--- src/rtl/c1355_test_pkg.sv ---
// Shared definitions for the c1355 aging-test blocks: core widths, default
// MISR polynomial/seed and the response-checker FSM state type.
package c1355_test_pkg;

    localparam int C1355_OUT_W = 32;
    localparam int C1355_IN_W  = 41;

    localparam logic [C1355_OUT_W-1:0] DEF_POLY = 32'h04C1_1DB7;
    localparam logic [C1355_OUT_W-1:0] DEF_SEED = 32'h0000_0000;

    typedef enum logic [1:0] {
        IDLE = 2'd0,
        RUN  = 2'd1,
        DONE = 2'd2
    } state_e;

endpackage

--- src/rtl/c1355_misr_checker_misr_core.sv ---
// Multiple-input signature register: shift left, fold the shifted-out MSB back
// through POLY, XOR in the parallel data word. Load has priority over enable.
module misr_core
    import c1355_test_pkg::*;
#(
    parameter int                DATA_W = C1355_OUT_W,
    parameter logic [DATA_W-1:0] POLY   = DEF_POLY
) (
    input  logic              clk,
    input  logic              load,
    input  logic [DATA_W-1:0] load_val,
    input  logic              en,
    input  logic [DATA_W-1:0] data_in,
    output logic [DATA_W-1:0] sig,
    output logic [DATA_W-1:0] sig_next
);

    logic [DATA_W-1:0] sig_q;
    logic [DATA_W-1:0] sig_d;
    logic [DATA_W-1:0] step;

    // One GF(2) MISR step and the load/enable/hold selection.
    always_comb begin
        step  = {sig_q[DATA_W-2:0], 1'b0} ^ (sig_q[DATA_W-1] ? POLY : '0) ^ data_in;
        sig_d = sig_q;
        if (load) begin
            sig_d = load_val;
        end else if (en) begin
            sig_d = step;
        end
    end

    // Signature register.
    always_ff @(posedge clk) begin
        sig_q <= sig_d;
    end

    assign sig      = sig_q;
    // Value the register would take if enabled this edge; the top compares it
    // against golden so pass lands on the same edge as the final capture.
    assign sig_next = step;

endmodule

--- config.mk ---
export PLATFORM = ihp-sg13g2
export DESIGN_NAME = misr_core
export DESIGN_NICKNAME = d
export VERILOG_FILES = /design/src/rtl/c1355_test_pkg.sv /design/src/rtl/c1355_misr_checker_misr_core.sv
export SDC_FILE = /design/constraint.sdc
export NUM_CORES = 1
export LEC_CHECK = 0
export BUFFER_PORTS_ARGS = -buffer_cell sg13g2_buf_2
export CELL_PAD_IN_SITES_DETAIL_PLACEMENT = 1
export CELL_PAD_IN_SITES_GLOBAL_PLACEMENT = 2
export CORE_MARGIN = 18
export CORE_UTILIZATION = 29
export CTS_BUF_LIST = sg13g2_buf_16
export DETAILED_ROUTE_END_ITERATION = 10
export PLACE_DENSITY = 0.93
export RECOVER_POWER = 50
export SYNTH_ARGS = -nofsm -noshare
export SYNTH_HDL_FRONTEND = slang
export SYNTH_SLANG_ARGS = --single-unit
--- constraint.sdc ---
create_clock -name clk -period 1.2 [get_ports clk]
set_clock_uncertainty 0.05 [all_clocks]
set_input_delay 0.24 -clock clk [delete_from_list [all_inputs] [get_ports clk]]
set_output_delay 0.24 -clock clk [all_outputs]
set_load 0.02 [all_outputs]
==> Word-level counts from Yosys, hierarchy flattened <==
Index checks and enable logic that the tools add are counted.
{ "classes": {"mux": 3, "bitwise_logic": 2, "reduce_logical": 1} }
{ "ops": {"columns": ["operator", "n"], "rows": [
  ["32-bit 2-to-1 mux", 2],
  ["32-bit by 27-bit bitwise XOR with 32-bit output", 1],
  ["32-bit bitwise XOR", 1],
  ["27-bit 2-to-1 mux", 1],
  ["2-bit nonzero test", 1]
]} }
{ "word_totals": {"regBits": 32, "output_inout_bits": 64} }

==> Depth between registers and ports, before layout <==
Gate-level depths: netlist (run 1).
{ "depth": {"ltp_word": 5, "mapped_depth": 5, "ltp_nobuf": 3} }

==> Worst setup path before layout (run 1) <==
No wires, ideal clock.
{ "synth_timing": {"path_kind": "register to output", "startpoint": "register sig_q[31], in the netlist sig[31]", "endpoint": "output port sig_next[10]", "arrival_ps": 727, "required_time_ps": 910, "setup_slack_ps": 183, "path_stages_with_launch": 4, "cell_sequence": "dfrbpq_1 -> buf_8 -> buf_2 -> xor2_1"} }
{ "synth_via": {"elab_chain_len": 3} }
{ "synth_lines": {"columns": ["element", "line_no", "source"], "rows": [
  ["from (decl)", "c1355_misr_checker_misr_core.sv:18", "logic [DATA_W-1:0] sig_q;"],
  ["from (signal assigned)", "c1355_misr_checker_misr_core.sv:35", "sig_q <= sig_d;"],
  ["27-bit 2-to-1 mux", "c1355_misr_checker_misr_core.sv:24", "step = {sig_q[DATA_W-2:0], 1'b0} ^ (sig_q[DATA_W-1] ? POLY : '0) ^ data_in;"],
  ["32-bit by 27-bit bitwise XOR with 32-bit output", "c1355_misr_checker_misr_core.sv:24", null],
  ["32-bit bitwise XOR", "c1355_misr_checker_misr_core.sv:24", null],
  ["to (decl)", "c1355_misr_checker_misr_core.sv:15", "output logic [DATA_W-1:0] sig_next"]
]} }
No other way between the ends.

==> Final worst setup path (run 1) <==
{ "layout_timing": {"startpoint": "register sig_q[11], in the netlist sig[11]", "endpoint": "output port sig_next[12]"} }
{ "layout_via": {"elab_chain_len": 2} }
{ "layout_lines": {"columns": ["element", "line_no"], "rows": [
  ["32-bit by 27-bit bitwise XOR with 32-bit output", "c1355_misr_checker_misr_core.sv:24"],
  ["32-bit bitwise XOR", "c1355_misr_checker_misr_core.sv:24"]
]} }
No other way between the ends.

==> results_dict.tcl, run 1 <==
set metrics [dict create \
    outcome "finished, final reports clean" \
    avgViaCountPerCell 4.96 \
    dp_cells 411 \
    reg2reg_depth 4 \
    grt_usage_pct 7.03 \
    p_sw_uw 1020 \
    maxSlewViolCount 0 \
    synth_top_area_cell "dfrbpq_1" \
    crit_top_cell "xor2_1" \
    fmax_ghz 0.886 \
    crit_chain "xor2_1 -> xor2_1 -> buf_2" \
    via_count 2110 \
    worstPathMaxFanout 3 \
    layout-drive-gt1-share_pct 25.6 \
    startpoint_type "flop" \
    finalSetupViolations 0 \
    r2r_setup_slack_ns 0.24 \
    die_w_microns 149 \
    ctsHoldBuffers 0 \
    antenna_found_initial 0 \
    critPathMaxStageDelay_ns 0.21 \
    hold_start "load_val[24]" \
    r2r_end "sig[11]$_DFFE_PP_" \
    p_comb_share_pct 23.2 \
    ys.flop_type "dfrbpq_1" \
    fin_area_sq_um 5480 \
    min_path_type "primary input to flop" \
    finalNonFillerCells 425 \
    slowest_stage "dfrbpq_1" \
    min_to "sig[24]$_DFFE_PP_" \
    grt_overflow 0 \
    ys_warn_count 1 \
    worst_slew_pin_slew_ns 0.187 \
    wire_per_inst_microns 27.0 \
    netlist_area_sq_um 3670 \
    synthTopCellsByArea "dfrbpq_1, xor2_1, o21ai_1" \
    power.density_nw_per_um2 745 \
    min_period_ns 1.13 \
    drt_iter0_markers 72 \
    cts_tree "built" \
    ant_nets 0 \
    grt_pass1_vias 2277 \
    yosysMostFrequentCell "xor2_1" \
    synth_cells 241 \
    insertion_delay_ns 0.16 \
    clkPwrFrac_pct 35.9 \
    multi_input_area_sq_um 1890 \
    synth-seq-cells 32 \
    p_leak_uw 0.410 \
    dpl-instance-area_sq_um 5100 \
    rr_startpoint "sig[31]$_DFFE_PP_" \
    rows 29 \
    numPortBuffers 130 \
    clock_path_buffers 2 \
    switching_share_pct 25.1 \
    die_h_microns 149 \
    regArea_sq_um 1570 \
    gr-usage-metal3_pct 11.1 \
    dieArea_sq_um 22100 \
    required_ns 0.91 \
    clock-root-buffer "buf_16" \
    grt_setup_unrepaired "yes" \
    grtUsagemetal2_pct 17.8 \
    synth_area_per_cell_sq_um 15.2 \
    path_buf_inv 1 \
    synth_seq_area_share_pct 42.7 \
    globalRoutemetal4Util_pct 0 \
    insertedDiodeCount 0 \
    synth_cell_types 16 \
    fin_crit_sh_pct 94.0 \
    path_class "flop to output port" \
    seqPwrFrac_pct 40.9 \
    fp.coreArea_sq_um 12300 \
    cts-htree-levels 3 \
    n_fill_cell 949 \
    finalHoldViolations 0 \
    clk_pin_slew_ns 0.02 \
    cpLargestDelayFamily "XOR/XNOR gates" \
    fanout_violations 0 \
    relSlewSlack_pct 92.6 \
    routed_wl_mm 11.5 \
    nets 494 \
    place.gp.congestion 0.567 \
    grt_pass1_wl_mm 16.8 \
    maxCapViolCount 0 \
    peakVddDrop_mv 5.16 \
    ys_top_cells_by_count "xor2_1, o21ai_1, dfrbpq_1, nand2_1, nand3_1" \
    syn_to_final_growth_pct 49.2 \
    cts_buffers 9 \
    n_tap_cell 0 \
    dp_hpwl_mm 9.94 \
    busiest_layer "Metal2" \
    end_kind "output port" \
    arrival_ns 0.84 \
    drc 0 \
    largest_reg_flops 32 \
    firstDrtPassIters 4 \
    grt_max_degree 9 \
    whs_path_depth 3 \
    p_int_uw 3060 \
    synth_top_cell_area_share_pct 42.7 \
    cts.sinks 32 \
    io_pins 131 \
    start_util_pct 29.8 \
]
worst max path at each step:
stage                                   end              start  cells after the start  slack, ns
final                          sig_next[12]  sig[11]$_DFFE_PP_                      3       0.07
after global routing           sig_next[26]  sig[25]$_DFFE_PP_                      3     -0.002
after CTS                      sig_next[10]   sig[9]$_DFFE_PP_                      3       0.03
after detailed placement       sig_next[26]        data_in[26]                      4       0.12
after global placement    sig[11]$_DFFE_PP_  sig[31]$_DFFE_PP_                      4       0.13
after floorplan                sig_next[10]  sig[31]$_DFFE_PP_                      3       0.18
final cells by class:
type / count / share of cell area (%)
Timing Repair Buffer: 162 / 25.0
Multi-Input combinational cell: 188 / 34.4
Tie cell: 32 / 4.24
Inverter: 2 / 0.199
Clock buffer: 9 / 7.45
Sequential cell: 32 / 28.7
stage by stage:
stage | power [uW] | utilization, % | hold slack (ns) | TNS (ns) | setup slack, ns
finish | 4080 | 44.5 | 0.195 | 0 | 0.0717
floorplan | 2200 | - | 0.286 | 0 | 0.183
global route | 4250 | 44.5 | 0.185 | -0.00183 | -0.00183
detailed placement | 2660 | 41.4 | 0.327 | 0 | 0.116
global placement | 2640 | 41.4 | 0.321 | 0 | 0.129
CTS | 4140 | 44.8 | 0.182 | 0 | 0.0323
power groups by stage:
stage	logic (uW)	registers [uW]	clock network, uW
after floorplan	478	1720	0
after global routing	1030	1690	1530
after detailed placement	975	1680	0
after CTS	982	1680	1490
after global placement	963	1680	0
final	947	1670	1470
logic make-up after synthesis:
logic type                synth area share [%]
other                                    0.198
DFF                                       42.7
buffers and inverters                     5.78
xor gates and xnor gates                  17.8
AOI/OAI and AO/OA                         9.38
and+or+nand+nor                           24.2
cell usage in the layout (no fill, tap or decap):
| cell | n |
|---|---|
| buf_4 | 1 |
| nand4_1 | 13 |
| inv_1 | 2 |
| buf_1 | 65 |
| nand3b_1 | 1 |
| dfrbpq_2 | 2 |
| buf_8 | 1 |
| buf_16 | 9 |
| o21ai_1 | 38 |
| dfrbpq_1 | 30 |
| buf_2 | 95 |
| nor2_2 | 1 |
| tiehi | 32 |
| or2_1 | 13 |
| nor2_1 | 19 |
| nand2_1 | 32 |
| nand3_1 | 26 |
| xor2_1 | 45 |
tightest hold or removal path, delay by kind of cell:
family / cells / cell delay (ns)
AOI/OAI and AO/OA: 1 / 0.04
buffers and inverters: 1 / 0.06
and+or+nand+nor: 1 / 0.03
repair_timing:
item | CTS | global route
gates resized for setup | 1 | 1
pin swaps | 1 | 5
setup buffers | 1 | 4
setup endpoints to repair | 9 | 4
routing by layer:
layer / up-vias / wire (microns)
Metal5: - / 0
Metal4: 0 / 50
Metal3: 12 / 4970
Metal2: 927 / 6460
Metal1: 1171 / -
Note: power is estimated with default switching activity, not from simulation.
==> run 2, diff against run 1 <==
Clock period 1.2 ns to 1.3 ns, I/O delays scaled along.
==> results_dict.tcl, run 2 (synthesized netlist as in run 1, its figures left out) <==
set metrics [dict create \
    nets 487 \
    required_ns 0.99 \
    firstDrtPassIters 4 \
    r2r_end "sig[23]$_DFFE_PP_" \
    startpoint_type "flop" \
    power.density_nw_per_um2 692 \
    post_cts_resized 0 \
    die_w_microns 149 \
    syn_to_final_growth_pct 48.0 \
    fanout_violations 0 \
    io_pins 131 \
    whs_path_depth 3 \
    n_tap_cell 0 \
    clk_pin_slew_ns 0.02 \
    cts.sinks 32 \
    power_uw 3770 \
    insertion_delay_ns 0.16 \
    start_util_pct 29.8 \
    peakVddDrop_mv 6.91 \
    fmax_ghz 0.815 \
    finalHoldViolations 0 \
    grt_overflow 0 \
    place.gp.congestion 0.572 \
    layout-drive-gt1-share_pct 25.4 \
    cts_setup_buffers 0 \
    wire_per_inst_microns 27.9 \
    dpl_worst_slack_ns 0.181 \
    avgViaCountPerCell 5.14 \
    grt_pass1_wl_mm 17.0 \
    final_cell_mix "buf_2, buf_1, xor2_1" \
    setup_slack_ns 0.0725 \
    insertedDiodeCount 0 \
    min_period_ns 1.23 \
    numPortBuffers 130 \
    reg2reg_depth 4 \
    rows 29 \
    tns_ns 0 \
    rr_startpoint "sig[31]$_DFFE_PP_" \
    dieArea_sq_um 22100 \
    ctsHoldBuffers 0 \
    clock_path_buffers 2 \
    path_class "flop to output port" \
    metal4_wirelength_microns 58 \
    relSlewSlack_pct 91.7 \
    cts-htree-levels 3 \
    min_to "sig[29]$_DFFE_PP_" \
    cts_buffers 9 \
    via_count 2149 \
    min_path_type "primary input to flop" \
    drt_iter0_markers 109 \
    dp_hpwl_mm 9.84 \
    clock-root-buffer "buf_16" \
    grt_usage_pct 7.20 \
    fp.coreArea_sq_um 12300 \
    fin_crit_sh_pct 94.4 \
    largest_reg_flops 32 \
    arrival_ns 0.92 \
    antenna_found_initial 0 \
    cts_tree "built" \
    dr_wl_metal3_mm 5.18 \
    hold_start "load_val[29]" \
    outcome "finished, final reports clean" \
    maxSlewViolCount 0 \
    r2r_setup_slack_ns 0.23 \
    ant_nets 0 \
    grt_pass1_vias 2398 \
    drc 0 \
    worstPathMaxFanout 8 \
    grt_setup_unrepaired "no" \
    worst_slew_pin_slew_ns 0.209 \
    maxCapViolCount 0 \
    final_common_cell "buf_2" \
    finalSetupViolations 0 \
    grt_max_degree 9 \
    p_leak_uw 0.419 \
    routed_wl_mm 11.7 \
    end_kind "output port" \
    drt-metal2-wl_mm 6.41 \
    die_h_microns 149 \
]
## run 2: cell types whose count changed in the layout (fill, tap and decap cells not counted)
cell and delta:
buf_8 +1, dfrbpq_1 +2, buf_2 -2, buf_1 -6
dfrbpq_2 -2
## run 2: critical path: stages (launching register included)
cell and delay [ns]:
dfrbpq_1 0.30, buf_1 0.18, xor2_1 0.15, buf_2 0.13
## run 2: worst max-delay path by stage
stage / start / endpoint / slack (ns) / cells after the start
final: sig[31]$_DFFE_PP_ / sig_next[0] / 0.07 / 3
after global routing: sig[31]$_DFFE_PP_ / sig_next[12] / 0.008 / 3
after CTS: sig[31]$_DFFE_PP_ / sig_next[12] / 0.03 / 3
after detailed placement: load / sig[21]$_DFFE_PP_ / 0.18 / 5
after global placement: data_in[26] / sig_next[26] / 0.20 / 4
after floorplan: sig[31]$_DFFE_PP_ / sig_next[10] / 0.26 / 3
## run 2: cell type report
type / count / area [sq um]
Clock buffer: 9 / 408
Inverter: 2 / 10.9
Sequential cell: 32 / 1570
Fill cell: 934 / 6870
Multi-Input combinational cell: 188 / 1890
Timing Repair Buffer: 155 / 1330
Tie cell: 32 / 232
## run 2: layer usage
layer	share of wire (%)	up-vias	global-route usage, %
Metal5	0	-	0
Metal4	0.50	0	0
Metal3	44	15	11.5
Metal1	-	1156	-
Metal2	55	978	18.1
## run 2: stage by stage
step	util (%)	cells	area, sq um	hold WS, ns
floorplan	-	272	3900	0.306
global placement	41.4	409	5090	0.322
detailed placement	41.4	409	5090	0.324
CTS	44.7	418	5500	0.201
global route	44.2	418	5440	0.207
finish	44.2	418	5440	0.213
## run 2: power by group
group	switching (uW)	internal [uW]
Sequential	80.2	1460
Clock	359	1000
Combinational	515	349
Total	954	2810
==> run 3, diff against run 2 <==
--- a/constraint.sdc
+++ b/constraint.sdc
@@ -4,2 +4,2 @@
 set_output_delay 0.26 -clock clk [all_outputs]
-set_load 0.02 [all_outputs]
+set_load 0.01 [all_outputs]
==> results_dict.tcl, run 3 (synthesized netlist as in run 1, its figures left out) <==
set metrics [dict create \
    numPortBuffers 130 \
    die_h_microns 149 \
    arrival_ns 0.83 \
    maxCapViolCount 0 \
    routed_wl_mm 11.6 \
    fp.coreArea_sq_um 12300 \
    fanout_violations 0 \
    cts_buffers 9 \
    grt_max_degree 9 \
    cts.sinks 32 \
    finalHoldViolations 0 \
    p_leak_uw 0.419 \
    worst_slew_pin_slew_ns 0.189 \
    worstPathMaxFanout 3 \
    clk_pin_slew_ns 0.02 \
    path_class "flop to output port" \
    power.density_nw_per_um2 668 \
    rows 29 \
    via_count 2106 \
    finalSetupViolations 0 \
    startpoint_type "flop" \
    peakVddDrop_mv 9.50 \
    end_kind "output port" \
    drc 0 \
    insertedDiodeCount 0 \
    firstDrtPassIters 4 \
    grt_setup_unrepaired "no" \
    fin_crit_sh_pct 87.6 \
    min_path_type "primary input to flop" \
    grt_pass1_wl_mm 17.1 \
    fmax_ghz 0.878 \
    required_ns 0.99 \
    largest_reg_flops 32 \
    wire_per_inst_microns 27.8 \
    maxSlewViolCount 0 \
    start_util_pct 29.8 \
    nets 486 \
    setup_slack_ns 0.161 \
    dp_hpwl_mm 9.89 \
    final_cell_mix "buf_2, buf_1, xor2_1" \
    cts_tree "built" \
    clock-root-buffer "buf_16" \
    clock_path_buffers 2 \
    cts-htree-levels 3 \
    avgViaCountPerCell 5.05 \
    syn_to_final_growth_pct 48.2 \
    layout-drive-gt1-share_pct 26.4 \
    io_pins 131 \
    dieArea_sq_um 22100 \
    place.gp.congestion 0.574 \
    min_period_ns 1.14 \
    outcome "finished, final reports clean" \
    n_tap_cell 0 \
    die_w_microns 149 \
    tns_ns 0 \
    grt_pass1_vias 2309 \
    insertion_delay_ns 0.16 \
    relSlewSlack_pct 92.5 \
    ant_nets 0 \
    final_common_cell "buf_2" \
    dpl_worst_slack_ns 0.218 \
    grt_usage_pct 7.21 \
    antenna_found_initial 0 \
    grt_overflow 0 \
    drt_iter0_markers 91 \
]
run 3: cell types whose count changed in the layout (fill, tap and decap cells not counted):
cell,previous run,this run
dfrbpq_2,0,1
buf_2,93,95
buf_4,1,2
dfrbpq_1,32,31
buf_1,59,55
run 3: power by group:
part | internal, uW | switching, uW
combinational | 349 | 396
clock | 1000 | 349
sequential | 1460 | 77.8
total | 2810 | 823
run 3: area by class of cell:
type,count,area [sq um]
Sequential cell,32,1570
Fill cell,920,6870
Tie cell,32,232
Inverter,2,10.9
Clock buffer,9,408
Timing Repair Buffer,154,1340
Multi-Input combinational cell,188,1890
run 3: path summary, 6_finish.rpt:
check                    start                end  slack (ns)  cells after the start
min reg2reg  sig[16]$_DFFE_PP_  sig[16]$_DFFE_PP_        0.33                      2
max          sig[25]$_DFFE_PP_       sig_next[26]        0.16                      3
max reg2reg  sig[31]$_DFFE_PP_  sig[10]$_DFFE_PP_        0.33                      4
min               load_val[29]  sig[29]$_DFFE_PP_        0.22                      3
run 3: metal layers:
layer,wire length (microns),track usage [%],vias up
Metal3,5060,11.3,16
Metal5,0,0,-
Metal1,-,-,1156
Metal4,66,0,0
Metal2,6450,18.3,934
run 3: timing repair:
item	4_1_cts	5_1_grt
hold buffers	0	0
setup buffers	0	0
gates resized for setup	0	1
endpoints found under the setup margin	0	4
run 3: critical path: stages (launching register included):
cell and delay (ns):
dfrbpq_1 0.21, xor2_1 0.21, xor2_1 0.14, buf_2 0.10
run 3: per-stage QoR:
stage                     area, sq um  cells  total power (uW)  utilization (%)  hold WS [ns]
after floorplan                  3900    272              1910                -         0.306
after global placement           5100    408              2320             41.4         0.322
after detailed placement         5100    408              2330             41.4         0.326
after CTS                        5510    417              3710             44.7         0.205
after global routing             5450    417              3800             44.2         0.204
final                            5450    417              3640             44.2         0.216
